$ cat src/rtl/fpu_issue_ctrl_pkg.sv
// fpu_ctrl_pkg: FPU op codes, unit map and latency table shared by the issue controller.
package fpu_ctrl_pkg;
  localparam int OP_FMADD = 0, OP_FMSUB = 1, OP_FADD = 2, OP_FMUL = 3, OP_FMV = 4;
  localparam int OP_FSGNJ = 5, OP_FDIV = 6, OP_FCMP = 7, OP_FCVT_W = 8, OP_FCVT_S = 9;
  localparam int U_ADD = 0, U_MUL = 1, U_DIV = 2, U_MISC = 3;
  localparam int MAX_LAT = 16;
  function automatic int fpu_lat(input int op);
    case (op)
      OP_FMADD, OP_FMSUB:   return 7;
      OP_FADD:              return 5;
      OP_FMUL:              return 6;
      OP_FSGNJ, OP_FCMP:    return 1;
      OP_FDIV:              return 16;
      OP_FCVT_W, OP_FCVT_S: return 6;
      default:              return 0;
    endcase
  endfunction
  function automatic int fpu_unit(input int op);
    case (op)
      OP_FMADD, OP_FMSUB, OP_FMUL: return U_MUL;
      OP_FDIV:                     return U_DIV;
      OP_FMV, OP_FSGNJ, OP_FCMP,
      OP_FCVT_W, OP_FCVT_S:        return U_MISC;
      default:                     return U_ADD;
    endcase
  endfunction
  function automatic bit lat_fits(input int cnt_w);
    return MAX_LAT <= (1 << cnt_w) - 1;
  endfunction
endpackage

$ cat src/rtl/fpu_issue_ctrl_if.sv
// fpu_issue_ctrl_if: EX-stage request and write-back status bundle for the FPU issue controller.
interface fpu_issue_ctrl_if #(parameter int NUM_UNITS = 4, parameter int OP_W = 4, parameter int TAG_W = 5);
  localparam int UW = $clog2(NUM_UNITS);
  logic fpu_sel;
  logic [OP_W-1:0] fpu_op;
  logic [TAG_W-1:0] fpu_rd;
  logic fpu_rd_we;
  logic [TAG_W-1:0] fpu_rs1;
  logic [TAG_W-1:0] fpu_rs2;
  logic flush;
  logic fpu_stall;
  logic fpu_issue;
  logic [NUM_UNITS-1:0] unit_busy;
  logic wb_valid;
  logic [UW-1:0] wb_unit;
  logic [TAG_W-1:0] wb_tag;
  modport master (
    output fpu_sel, fpu_op, fpu_rd, fpu_rd_we, fpu_rs1, fpu_rs2, flush,
    input  fpu_stall, fpu_issue, unit_busy, wb_valid, wb_unit, wb_tag
  );
  modport slave (
    input  fpu_sel, fpu_op, fpu_rd, fpu_rd_we, fpu_rs1, fpu_rs2, flush,
    output fpu_stall, fpu_issue, unit_busy, wb_valid, wb_unit, wb_tag
  );
endinterface

$ cat src/rtl/fpu_unit_timer.sv
// fpu_unit_timer: per-unit latency counter with destination tag; write-enable tracking only with FPU_SCOREBOARD_EN.
module fpu_unit_timer #(parameter int CNT_W = 5, parameter int TAG_W = 5) (
  input  logic clock,
  input  logic clear,
  input  logic load,
  input  logic grant,
  input  logic flush,
  input  logic [CNT_W-1:0] lat,
  input  logic [TAG_W-1:0] rd,
`ifdef FPU_SCOREBOARD_EN
  input  logic rd_we,
  output logic writer,
`endif
  output logic [TAG_W-1:0] tag,
  output logic counting,
  output logic pending,
  output logic busy
);
  logic [CNT_W-1:0] cnt;
  assign counting = cnt > CNT_W'(1);
  assign pending = cnt == CNT_W'(1);
  assign busy = |cnt;
  // an ungranted unit parks at cnt==1 until the arbiter picks it
  always_ff @(posedge clock or posedge clear)
    if (clear) begin
      cnt <= '0;
      tag <= '0;
    end else if (flush) cnt <= '0;
    else if (load) begin
      cnt <= lat;
      tag <= rd;
    end else if (counting) cnt <= cnt - CNT_W'(1);
    else if (grant) cnt <= '0;
`ifdef FPU_SCOREBOARD_EN
  logic we;
  always_ff @(posedge clock or posedge clear)
    if (clear) we <= 1'b0;
    else if (load && !flush) we <= rd_we;
  assign writer = busy & we;
`endif
endmodule

$ cat src/rtl/fpu_issue_ctrl.sv
// fpu_issue_ctrl: FPU issue/stall control with per-unit timers and write-back arbiter.
// FPU_SCOREBOARD_EN selects overlapped issue with RAW/WAW scoreboard; otherwise one op in flight.
module fpu_issue_ctrl import fpu_ctrl_pkg::*; #(
  parameter int NUM_UNITS = 4,
  parameter int OP_W = 4,
  parameter int CNT_W = 5,
  parameter int TAG_W = 5
) (
  input logic clock,
  input logic clear,
  fpu_issue_ctrl_if.slave bus
);
  localparam int UW = $clog2(NUM_UNITS);
  if (!lat_fits(CNT_W)) begin : g_chk
    $error("CNT_W too narrow for the longest FPU latency");
  end
  logic [TAG_W-1:0] tag [NUM_UNITS];
  logic [NUM_UNITS-1:0] counting, pending, busy, grant, load;
  logic [CNT_W-1:0] lat;
  logic [UW-1:0] unit, win;
  logic tracked;
  assign lat = CNT_W'(fpu_lat(int'(bus.fpu_op)));
  assign unit = UW'(fpu_unit(int'(bus.fpu_op)));
  assign tracked = |lat;
`ifdef FPU_SCOREBOARD_EN
  logic [NUM_UNITS-1:0] writer, raw, waw;
  logic structural;
`endif
  for (genvar i = 0; i < NUM_UNITS; i++) begin : g_unit
    fpu_unit_timer #(.CNT_W(CNT_W), .TAG_W(TAG_W)) u_timer (
      .clock(clock),
      .clear(clear),
      .load(load[i]),
      .grant(grant[i]),
      .flush(bus.flush),
      .lat(lat),
      .rd(bus.fpu_rd),
`ifdef FPU_SCOREBOARD_EN
      .rd_we(bus.fpu_rd_we),
      .writer(writer[i]),
`endif
      .tag(tag[i]),
      .counting(counting[i]),
      .pending(pending[i]),
      .busy(busy[i])
    );
  end
`ifdef FPU_SCOREBOARD_EN
  for (genvar i = 0; i < NUM_UNITS; i++) begin : g_haz
    assign raw[i] = writer[i] && (tag[i] == bus.fpu_rs1 || tag[i] == bus.fpu_rs2);
    assign waw[i] = writer[i] && bus.fpu_rd_we && tag[i] == bus.fpu_rd;
  end
  // lowest pending index wins; a granted unit may be reloaded in the same cycle
  assign grant = bus.flush ? '0 : pending & (~pending + NUM_UNITS'(1));
  assign structural = counting[unit] || (pending[unit] && !grant[unit]);
  assign bus.fpu_stall = bus.fpu_sel && tracked && (structural || (|raw) || (|waw));
  assign bus.fpu_issue = bus.fpu_sel && tracked && !bus.fpu_stall;
`else
  // the op stays in EX while its unit counts down and leaves on its write-back cycle
  assign grant = bus.flush ? '0 : pending;
  assign bus.fpu_stall = bus.fpu_sel && tracked && (!(|busy) || (|counting));
  assign bus.fpu_issue = bus.fpu_sel && tracked && !(|busy);
`endif
  always_comb begin
    win = '0;
    for (int i = NUM_UNITS - 1; i >= 0; i--) if (pending[i]) win = UW'(i);
  end
  assign load = (bus.fpu_issue && !bus.flush) ? NUM_UNITS'(1) << unit : '0;
  assign bus.unit_busy = busy;
  assign bus.wb_valid = (|pending) && !bus.flush;
  assign bus.wb_unit = bus.wb_valid ? win : '0;
  assign bus.wb_tag = bus.wb_valid ? tag[win] : '0;
endmodule

$ cat src/flat_wrapper.sv
// flat-port wrapper written by rule: the top's interface ports become plain ports
module fpu_issue_ctrl_flat import fpu_ctrl_pkg::*;
#(
  parameter int NUM_UNITS = 4,
  parameter int OP_W = 4,
  parameter int CNT_W = 5,
  parameter int TAG_W = 5
)
  (clock, clear, bus_fpu_sel, bus_fpu_op, bus_fpu_rd, bus_fpu_rd_we, bus_fpu_rs1, bus_fpu_rs2, bus_flush, bus_fpu_stall, bus_fpu_issue, bus_unit_busy, bus_wb_valid, bus_wb_unit, bus_wb_tag);
  fpu_issue_ctrl_if #(.NUM_UNITS(NUM_UNITS), .OP_W(OP_W), .TAG_W(TAG_W)) bus_i ();
  input logic clock;
  input logic clear;
  input wire logic [$bits(bus_i.fpu_sel)-1:0] bus_fpu_sel;
  input wire logic [$bits(bus_i.fpu_op)-1:0] bus_fpu_op;
  input wire logic [$bits(bus_i.fpu_rd)-1:0] bus_fpu_rd;
  input wire logic [$bits(bus_i.fpu_rd_we)-1:0] bus_fpu_rd_we;
  input wire logic [$bits(bus_i.fpu_rs1)-1:0] bus_fpu_rs1;
  input wire logic [$bits(bus_i.fpu_rs2)-1:0] bus_fpu_rs2;
  input wire logic [$bits(bus_i.flush)-1:0] bus_flush;
  output wire logic [$bits(bus_i.fpu_stall)-1:0] bus_fpu_stall;
  output wire logic [$bits(bus_i.fpu_issue)-1:0] bus_fpu_issue;
  output wire logic [$bits(bus_i.unit_busy)-1:0] bus_unit_busy;
  output wire logic [$bits(bus_i.wb_valid)-1:0] bus_wb_valid;
  output wire logic [$bits(bus_i.wb_unit)-1:0] bus_wb_unit;
  output wire logic [$bits(bus_i.wb_tag)-1:0] bus_wb_tag;
  assign bus_i.fpu_sel = bus_fpu_sel;
  assign bus_i.fpu_op = bus_fpu_op;
  assign bus_i.fpu_rd = bus_fpu_rd;
  assign bus_i.fpu_rd_we = bus_fpu_rd_we;
  assign bus_i.fpu_rs1 = bus_fpu_rs1;
  assign bus_i.fpu_rs2 = bus_fpu_rs2;
  assign bus_i.flush = bus_flush;
  assign bus_fpu_stall = bus_i.fpu_stall;
  assign bus_fpu_issue = bus_i.fpu_issue;
  assign bus_unit_busy = bus_i.unit_busy;
  assign bus_wb_valid = bus_i.wb_valid;
  assign bus_wb_unit = bus_i.wb_unit;
  assign bus_wb_tag = bus_i.wb_tag;
  fpu_issue_ctrl #(.NUM_UNITS(NUM_UNITS), .OP_W(OP_W), .CNT_W(CNT_W), .TAG_W(TAG_W)) u_core (.clock(clock), .clear(clear), .bus(bus_i));
endmodule
$ cat config.mk
export PLATFORM = ihp-sg13g2
export DESIGN_NAME = fpu_issue_ctrl_flat
export DESIGN_NICKNAME = d
export VERILOG_FILES = /design/src/rtl/fpu_issue_ctrl_pkg.sv /design/src/rtl/fpu_issue_ctrl_if.sv /design/src/rtl/fpu_unit_timer.sv /design/src/rtl/fpu_issue_ctrl.sv /design/src/flat_wrapper.sv
export SDC_FILE = /design/constraint.sdc
export NUM_CORES = 1
export LEC_CHECK = 0
export BUFFER_PORTS_ARGS = -buffer_cell sg13g2_buf_4
export CAP_MARGIN = 30
export CORE_ASPECT_RATIO = 1.25
export CORE_UTILIZATION = 30
export CTS_BUF_LIST = sg13g2_buf_8
export CTS_CLUSTER_DIAMETER = 50
export DETAILED_ROUTE_END_ITERATION = 8
export SLEW_MARGIN = 5
export SYNTH_ARGS = -nofsm -noshare
export SYNTH_HDL_FRONTEND = slang
export SYNTH_SLANG_ARGS = --single-unit
$ cat constraint.sdc
create_clock -name clock -period 2.2 [get_ports clock]
set_input_delay 0.22 -clock clock [delete_from_list [all_inputs] [get_ports clock]]
set_output_delay 0.22 -clock clock [all_outputs]
set_load 0.03 [all_outputs]
==> results of run 1 <==
[layout by cell type, fill, tap and decap left out, types with 5 or more instances in the layout]
master / n
dfrbpq_1: 40
mux2_1: 30
buf_4: 26
buf_1: 16
nor3_1: 14
a21oi_1: 14
nand2_1: 11
nor2_1: 11
inv_1: 10
o21ai_1: 10
buf_8: 9
or2_1: 8
nand2b_1: 8
a22oi_1: 8
or4_1: 5
[worst max-delay path: cells and delay by family, from the launching register on]
kind	cells	cell delay, ns
AOI/OAI and AO/OA	2	0.23
buffers and inverters	3	0.42
DFF	1	0.22
muxes	1	0.21
and+or+nand+nor	2	0.47
[final timing paths]
path                                                              from                                          end  slack, ns
max                        u_core.g_unit[2].u_timer.cnt[2]$_DFFE_PP0P_                                bus_wb_tag[4]       0.26
min                                                      bus_fpu_rd[0]  u_core.g_unit[3].u_timer.tag[0]$_DFFE_PP0P_       0.26
max reg2reg                u_core.g_unit[2].u_timer.cnt[0]$_DFFE_PP0P_  u_core.g_unit[1].u_timer.tag[4]$_DFFE_PP0P_       0.50
min reg2reg                u_core.g_unit[0].u_timer.cnt[4]$_DFFE_PP0P_  u_core.g_unit[0].u_timer.cnt[4]$_DFFE_PP0P_       0.30
max in group asynchronous                                        clear  u_core.g_unit[0].u_timer.cnt[4]$_DFFE_PP0P_       1.32
min in group asynchronous                                        clear  u_core.g_unit[3].u_timer.tag[1]$_DFFE_PP0P_       0.33
[per-layer routing]
metal | GRT usage | vias to the layer above | part of all wire
Metal5 | 0 | - | 0
Metal4 | 0 | 0 | 0.014
Metal3 | 0.06147 | 18 | 0.38
Metal2 | 0.1155 | 720 | 0.61
Metal1 | - | 845 | -
[registers in the layout, indices dropped and copies added, names as in the netlist]
signal	count
u_core.g_unit.u_timer.cnt	20
u_core.g_unit.u_timer.tag	20
[final cells by class]
cell class / instances / area (µm²)
inverter: 10 / 54.43
fill: 811 / 8118
multi-input combinational: 143 / 1667
timing repair buffer: 43 / 502.6
sequential: 40 / 1960
clock buffer: 9 / 212.3
[metrics by stage]
step,setup slack [ns],total power [mW],cell area (µm²),util,instances
global placement,0.4376,1.906,4184,0.3343,236
global route,0.07172,2.494,4396,0.3513,245
CTS,0.2383,2.404,4396,0.3513,245
detailed placement,0.4331,1.918,4184,0.3343,236
floorplan,0.6934,1.747,3821,-,209
finish,0.2631,2.385,4396,0.3513,245
[cells in the mapped netlist (2+ instances only)]
library cell  instances
nor4_1                4
xor2_1                2
or3_1                 2
or2_1                 8
a21oi_1              14
nor2b_1               4
o21ai_1              10
nand3_1               2
dfrbpq_1             40
nand2b_1              8
nor3_2                3
a22oi_1               8
nor4_2                2
nor3_1               14
inv_1                10
nor2_1               11
buf_4                 3
buf_1                12
mux2_1               30
nand2_1              11
or4_1                 5
[cell families (layout without fill, tap and decap cells)]
group | count (synthesis) | after routing | share of synthesized area
AND/OR/NAND/NOR | 76 | 76 | 0.1956
flip-flops | 40 | 40 | 0.5129
AO/OA/AOI/OAI | 34 | 34 | 0.08682
multiplexers | 30 | 30 | 0.1425
buffers and inverters | 26 | 62 | 0.05081
XOR/XNOR | 3 | 3 | 0.01140
[power by group through the flow]
| stage | clock (mW) | sequential (mW) | combinational [mW] |
|---|---|---|---|
| 2_1_floorplan | 0 | 1.30 | 0.446 |
| 3_3_place_gp | 0 | 1.32 | 0.589 |
| 3_5_place_dp | 0 | 1.32 | 0.595 |
| 4_1_cts | 0.490 | 1.31 | 0.601 |
| 5_1_grt | 0.517 | 1.33 | 0.647 |
| 6_report | 0.478 | 1.31 | 0.595 |
==> summary.md, run 1 <==
| Metric | Value |
|---|---|
| Status | finished, final reports clean |
| DR vias | 1583 |
| Fin crit period | 1.937 ns |
| Synth warnings | 1 |
| Die ar. | 21910 µm² |
| Slowest cell delay on critical path | 0.27 ns |
| Synth Flop Type | dfrbpq_1 |
| Die Y | 161.2 µm |
| Internal Power | 1.860 mW |
| Vias per cell | 6.461 |
| Clock Tree Root | buf_8 |
| DRC | 0 |
| Post-route setup TNS | 0 ns |
| First-iteration detailed-routing DRC count | 63 |
| Metal4 WL | 91 µm |
| Critical path class | reg -> out |
| CTS tree | done |
| Largest net degree at the start of global routing | 9 |
| Power share of the clock group | 0.200 |
| CTS Buffer Depth | 2 |
| CTS Sinks | 40 |
| Layout cell share with drive strength beyond 1 | 0.1673 |
| Pins over their fanout limit | 0 |
| CTS buffer count | 9 |
| CP Launch Type | register |
| Sw power | 525.2 µW |
| Post-DP HPWL | 4.978 mm |
| Kind of end point of the critical path | output pin |
| Hold slack | 0.2564 ns |
| Worst slew pin tran | 0.4986 ns |
| Final Hold Vio Count | 0 |
| Hold WC Path Type | in -> reg |
| Routed Antenna Nets | 0 |
| Die X | 135.9 µm |
| Reg clk slew, reported paths | 0.03 ns |
| Final setup fails | 0 |
| Drt total wl | 6.440 mm |
| Post_cts resized | 0 |
| Biggest area consumer among synthesized cells | dfrbpq_1 |
| Layout Nets | 271 |
| Antenna Cells | 0 |
| Setup Buffers After CTS | 0 |
| Register area share after synthesis | 0.5129 |
| First-pass GRT wire length | 10.38 mm |
| Crit path DAT | 1.72 ns |
| Max IR drop VDD | 0.002821 V |
| Crit Path Max Fanout | 7 |
| Metal2 wire length | 3.907 mm |
| Top cell type's share of synthesized area | 0.5129 |
| Worst Skew | 0.002419 ns |
| GRT overflow | 0 |
| FMAX | 516.3 MHz |
| Initial Util | 0.3054 |
| Crit path max-delay cell type | buf_1 |
| Relative slew slack | 0.8012 |
| Flop pwr share | 0.550 |
| Req. time, crit path | 1.98 ns |
| GPL Wtd Cong | 0.4781 |
| Dominant cells by area after synthesis | dfrbpq_1, mux2_1, a21oi_1, nor3_1, o21ai_1 |
| Total GRT Usage | 0.04295 |
| Unrepaired setup endpoints after global routing | false |
| Power Dens Cells | 542.6 nW/µm² |
| P&R area growth vs syn | 15.05% |
| Net Sw Frac | 0.2202 |
| Cell count after synthesis | 209 |
| Avg Inst Size Synth | 18.28 µm² |
| Pins Over Slew Limit | 0 |
| R2R cell count | 6 |
| CP dominant cell by count | a22oi_1 |
| Leak pwr | 529.7 nW |
| Pre-antenna DRT Iters | 4 |
| Synth cell types | 27 |
| Routed len/inst | 26.29 µm |
| Cells along the critical path | nor4_1 -> a22oi_1 -> nor2b_1 -> buf_1 -> mux2_1 -> a22oi_1 -> inv_1 -> buf_4 |
| Comb pwr share | 0.249 |
| Routed Metal3 length | 2.441 mm |
| Htree depth | 3 |
| Post-Syn Area | 3821 µm² |
| # rows | 33 |
| Worst-Skew Late Latency | 0.17 ns |
| Tap cells | 0 |
| Post-Syn Nets | 233 |
| Number of global-route vias before repair | 1601 |
| Port Buffers | 26 |
| Post-CTS Hold Buffers | 0 |
| Top Ports | 38 |
| Initial antenna violation count | 0 |
| Max-Cap Viols | 0 |
| Core area | 12510 µm² |
| Final period utilization | 0.8804 |
| Yosys reg bits | 40 |
| Hold Path Cell Cnt | 2 |
(Power assumes the default switching activity.)
==> inputs of run 2 (changes only) <==
- CORE_UTILIZATION: 30 -> 40
- SYNTH_HIERARCHICAL: not set -> 1
==> summary.md, run 2 <==
| Metric | Value |
|---|---|
| Cell area after placement | 4648 µm² |
| R2R Setup Slk | 0.29 ns |
| FMAX | 523.4 MHz |
| Fin crit period | 1.910 ns |
| Layout cell share with drive strength beyond 1 | 0.1622 |
| CTS buffer count | 9 |
| Synth cell types | 28 |
| Grt Metal2 use | 0.1463 |
| Max IR drop VDD | 0.004745 V |
| Final Hold Vio Count | 0 |
| Top cell type's share of synthesized area | 0.4692 |
| DRC | 0 |
| GRT overflow | 0 |
| Metal4 Use GR | 0.0007593 |
| Worst-Skew Late Latency | 0.17 ns |
| Registers with the most flip-flops | u_core/g_unit.u_timer/cnt x20, u_core/g_unit.u_timer/tag x20 |
| Core area | 9945 µm² |
| Commonest non-fill, non-tap cells in the layout | dfrbpq_1, buf_4, o21ai_1 |
| First-iteration detailed-routing DRC count | 102 |
| Reg2reg start | u_core/g_unit[3].u_timer/cnt[0]$_DFFE_PP0P_ |
| CTS Buffer Depth | 2 |
| Status | finished, final reports clean |
| Design Area, Final | 4861 µm² |
| Final setup fails | 0 |
| Post-route setup TNS | 0 ns |
| Worst Setup SP | u_core/g_unit[3].u_timer/cnt[0]$_DFFE_PP0P_ |
| GR Util Metal3 | 0.09478 |
| Yosys reg bits | 40 |
| Final period utilization | 0.8684 |
| Total GRT Usage | 0.05891 |
| Hold WC Path Type | in -> reg |
| Setup Buffers After CTS | 0 |
| P&R area growth vs syn | 16.38% |
| CTS tree | done |
| Crit Path Max Fanout | 8 |
| Reg clk slew, reported paths | 0.03 ns |
| Pins over their fanout limit | 0 |
| Relative slew slack | 0.8688 |
| Vias per cell | 6.399 |
| Worst Skew | 0.002756 ns |
| Synth top cells by count | dfrbpq_1, o21ai_1, mux2_1 |
| Antenna Cells | 0 |
| Post-CTS Hold Buffers | 0 |
| Most common cell in the netlist | dfrbpq_1 |
| Synth warnings | 8 |
| First-pass GRT wire length | 11.97 mm |
| R2R cell count | 8 |
| Req. time, crit path | 2.25 ns |
| Htree depth | 3 |
| PnR worst setup slack | 0.2895 ns |
| Worst slew pin tran | 0.3290 ns |
| Biggest area consumer among synthesized cells | dfrbpq_1 |
| Max-Cap Viols | 0 |
| Leak pwr | 347.8 nW |
| Kind of end point of the critical path | register |
| Worst r2r dst | u_core/g_unit[3].u_timer/tag[4]$_DFFE_PP0P_ |
| Routed Antenna Nets | 0 |
| CTS Sinks | 40 |
| DP Worst Slack | 0.3110 ns |
| Die X | 126.4 µm |
| CP Launch Type | register |
| Top Ports | 38 |
| Drt total wl | 7.476 mm |
| Die ar. | 18860 µm² |
| Clock Tree Root | buf_8 |
| End point of the critical path | u_core/g_unit[3].u_timer/tag[4]$_DFFE_PP0P_ |
| Tap cells | 0 |
| Gr busiest metal | Metal2 |
| Register area share after synthesis | 0.4692 |
| Final core utilization | 0.4888 |
| Pins Over Slew Limit | 0 |
| Post-Syn Area | 4177 µm² |
| DR vias | 1894 |
| Power Dens Cells | 600.3 nW/µm² |
| Post_cts resized | 0 |
| # rows | 29 |
| Number of global-route vias before repair | 1941 |
| Pre-antenna DRT Iters | 4 |
| Cell count after synthesis | 248 |
| Largest net degree at the start of global routing | 9 |
| Initial Util | 0.4200 |
| Post-DP HPWL | 5.782 mm |
| Commonest non-fill, non-tap cell in the layout | dfrbpq_1 |
| GPL Wtd Cong | 0.5234 |
| Crit path DAT | 1.96 ns |
| Routed len/inst | 25.26 µm |
| Port Buffers | 26 |
| Synth Flop Type | dfrbpq_1 |
| Dominant cells by area after synthesis | dfrbpq_1, mux2_1, o21ai_1, nor2b_1, nand2_1 |
| Layout Nets | 322 |
| Unrepaired setup endpoints after global routing | false |
| Initial antenna violation count | 0 |
| Critical path class | reg -> reg |
| Avg Inst Size Synth | 16.84 µm² |
| Die Y | 149.2 µm |
==> run 2: changes by cell type in the layout (fill, tap and decap cells not counted), sizes merged, moves of 6 or more <==
| cell | change |
|---|---|
| o21ai | +16 |
| mux2 | -6 |
| a21oi | -7 |
| nor2b | +14 |
| nand2 | +8 |
| nor3 | -9 |
| inv | +10 |
==> run 2: area by class of cell <==
type | instances | area, µm²
timing repair buffer | 44 | 524.4
sequential | 40 | 1960
clock buffer | 9 | 212.3
tie | 4 | 29.03
fill | 564 | 5084
multi-input combinational | 179 | 2027
inverter | 20 | 108.9
==> run 2: kinds of logic after synthesis <==
family / count (synthesis) / share of synthesized area
simple gates: 98 / 0.2316
buf+inv: 28 / 0.04388
other cells: 1 / 0.001738
compound gates: 49 / 0.1216
flops: 40 / 0.4692
mux: 24 / 0.1043
xor+xnor: 8 / 0.02780
==> run 2: worst min-delay path by stage <==
stage,from,endpoint,depth (start not counted),slack (ns)
floorplan,bus_flush,u_core/g_unit[0].u_timer/cnt[4]$_DFFE_PP0P_,1,0.28
global placement,u_core/g_unit[3].u_timer/tag[1]$_DFFE_PP0P_,u_core/g_unit[3].u_timer/tag[1]$_DFFE_PP0P_,1,0.31
detailed placement,u_core/g_unit[1].u_timer/tag[1]$_DFFE_PP0P_,u_core/g_unit[1].u_timer/tag[1]$_DFFE_PP0P_,1,0.31
CTS,bus_flush,u_core/g_unit[3].u_timer/cnt[4]$_DFFE_PP0P_,2,0.21
global route,bus_flush,u_core/g_unit[3].u_timer/cnt[4]$_DFFE_PP0P_,2,0.22
finish,bus_flush,u_core/g_unit[3].u_timer/cnt[4]$_DFFE_PP0P_,2,0.21
==> run 2: metrics by stage <==
stage               total power, mW  hold WS [ns]  cells
floorplan                     2.148        0.2759    251
global placement              2.440        0.3092    287
detailed placement            2.448        0.3098    287
CTS                           2.938        0.2099    296
global route                  3.088        0.2177    296
finish                        2.918        0.2144    296
==> run 2: per-layer routing <==
layer	wire length [µm]	part of all wire	up-vias
Metal5	0	0	-
Metal4	226	0.030	0
Metal3	3517	0.47	49
Metal2	3732	0.50	855
Metal1	-	-	990
==> run 2: where the power goes <==
group / switching (mW) / total [mW] / internal, mW
Sequential: 0.125 / 1.43 / 1.31
Combinational: 0.495 / 1.01 / 0.510
Clock: 0.179 / 0.479 / 0.300
Total: 0.799 / 2.92 / 2.12
==> run 2: critical path: stages, from the launching register on <==
cell,delay (ns)
dfrbpq_1,0.23
or4_1,0.25
or2_1,0.14
or4_1,0.23
or2_1,0.15
a221oi_1,0.24
nor2b_1,0.17
buf_1,0.19
mux2_1,0.21
==> inputs of run 3 (changes only) <==
- CTS_CLUSTER_DIAMETER: 50 -> 100
- RECOVER_POWER: not set -> 25
==> summary.md, run 3 (synthesized netlist as in run 2, its figures left out) <==
| Metric | Value |
|---|---|
| Pins Over Slew Limit | 0 |
| Relative slew slack | 0.8708 |
| Initial antenna violation count | 0 |
| Die ar. | 18860 µm² |
| Port Buffers | 26 |
| Clock Tree Root | buf_8 |
| DP Worst Slack | 0.3110 ns |
| Metal4 WL | 173 µm |
| Post-DP HPWL | 5.782 mm |
| Post_cts resized | 0 |
| First-iteration detailed-routing DRC count | 102 |
| Number of global-route vias before repair | 1941 |
| Final Hold Vio Count | 0 |
| Largest net degree at the start of global routing | 9 |
| Metal2 wire length | 3.791 mm |
| Req. time, crit path | 2.25 ns |
| Setup Buffers After CTS | 0 |
| CP Launch Type | register |
| CTS Buffer Depth | 2 |
| CTS Sinks | 40 |
| Crit path DAT | 1.96 ns |
| Antenna Cells | 0 |
| GPL Wtd Cong | 0.5234 |
| Top Ports | 38 |
| Pre-antenna DRT Iters | 4 |
| Layout Nets | 322 |
| Kind of end point of the critical path | register |
| PnR worst setup slack | 0.2936 ns |
| Crit Path Max Fanout | 8 |
| Reg clk slew, reported paths | 0.03 ns |
| Drt total wl | 7.491 mm |
| Total GRT Usage | 0.05891 |
| CTS tree | done |
| Core area | 9945 µm² |
| Htree depth | 3 |
| DRC | 0 |
| Routed len/inst | 25.31 µm |
| Die X | 126.4 µm |
| CTS buffer count | 9 |
| Worst-Skew Late Latency | 0.17 ns |
| Power Dens Cells | 601.3 nW/µm² |
| Registers with the most flip-flops | u_core/g_unit.u_timer/cnt x20, u_core/g_unit.u_timer/tag x20 |
| Pins over their fanout limit | 0 |
| FMAX | 524.6 MHz |
| Routed Metal3 length | 3.527 mm |
| Max-Cap Viols | 0 |
| GRT overflow | 0 |
| Max IR drop VDD | 0.004745 V |
| Commonest non-fill, non-tap cell in the layout | dfrbpq_1 |
| Commonest non-fill, non-tap cells in the layout | dfrbpq_1, o21ai_1, buf_4 |
| First-pass GRT wire length | 11.97 mm |
| Post-route setup TNS | 0 ns |
| Leak pwr | 348.4 nW |
| Fin crit period | 1.906 ns |
| Top Metal Used | Metal4 |
| Critical path class | reg -> reg |
| Hold WC Path Type | in -> reg |
| Worst slew pin tran | 0.3239 ns |
| Tap cells | 0 |
| Initial Util | 0.4200 |
| P&R area growth vs syn | 16.20% |
| Layout cell share with drive strength beyond 1 | 0.1588 |
| Worst Skew | 0.003226 ns |
| Status | finished, final reports clean |
| DR vias | 1889 |
| # rows | 29 |
| Final period utilization | 0.8665 |
| Vias per cell | 6.382 |
| Routed Antenna Nets | 0 |
| Die Y | 149.2 µm |
| Unrepaired setup endpoints after global routing | false |
| Post-CTS Hold Buffers | 0 |
| Final setup fails | 0 |
[run 3: cell count changes in the layout (fill, tap and decap cells not counted)]
cell | before | now
buf_1 | 17 | 18
buf_4 | 26 | 25
[run 3: report_power, final]
group	switching (mW)	internal (mW)	total [mW]
combinational	0.496	0.509	1.01
sequential	0.125	1.31	1.43
clock	0.180	0.300	0.480
total	0.800	2.12	2.92
[run 3: cell type report]
type | instances | area (µm²)
fillers | 563 | 5091
tie cells | 4 | 29.03
repair buffers | 44 | 517.1
inverters | 20 | 108.9
flip-flops and latches | 40 | 1960
multi-input cells | 179 | 2027
clock buffers | 9 | 212.3
[run 3: worst paths after layout]
path,start,endpoint,slack (ns),depth (start not counted)
setup / recovery,u_core/g_unit[3].u_timer/cnt[0]$_DFFE_PP0P_,u_core/g_unit[3].u_timer/tag[4]$_DFFE_PP0P_,0.29,8
hold / removal,bus_flush,u_core/g_unit[3].u_timer/cnt[4]$_DFFE_PP0P_,0.21,2
setup reg to reg,u_core/g_unit[3].u_timer/cnt[0]$_DFFE_PP0P_,u_core/g_unit[3].u_timer/tag[4]$_DFFE_PP0P_,0.29,8
hold reg to reg,u_core/g_unit[1].u_timer/tag[2]$_DFFE_PP0P_,u_core/g_unit[1].u_timer/tag[2]$_DFFE_PP0P_,0.32,1
max in group asynchronous,clear,u_core/g_unit[0].u_timer/tag[2]$_DFFE_PP0P_,1.52,3
min in group asynchronous,clear,u_core/g_unit[2].u_timer/cnt[0]$_DFFE_PP0P_,0.36,2
[run 3: per-stage QoR]
stage,cell area [µm²],util,power [mW],hold slack [ns],instances
after floorplan,4199,-,2.148,0.2759,251
after global placement,4648,0.4674,2.440,0.3092,287
after detailed placement,4648,0.4674,2.448,0.3098,287
after CTS,4861,0.4888,2.938,0.2099,296
after global routing,4854,0.4881,3.087,0.2177,296
final,4854,0.4881,2.918,0.2138,296
[run 3: critical path, cell delays in order, from the launching register on]
cell and delay (ns):
dfrbpq_1 0.23, or4_1 0.25, or2_1 0.14, or4_1 0.23
or2_1 0.15, a221oi_1 0.23, nor2b_1 0.17, buf_1 0.19
mux2_1 0.21
[run 3: layer usage]
| metal | global-route usage | up-vias |
|---|---|---|
| Metal1 | - | 990 |
| Metal2 | 0.1463 | 856 |
| Metal3 | 0.09478 | 43 |
| Metal4 | 0.0007593 | 0 |
| Metal5 | 0 | - |
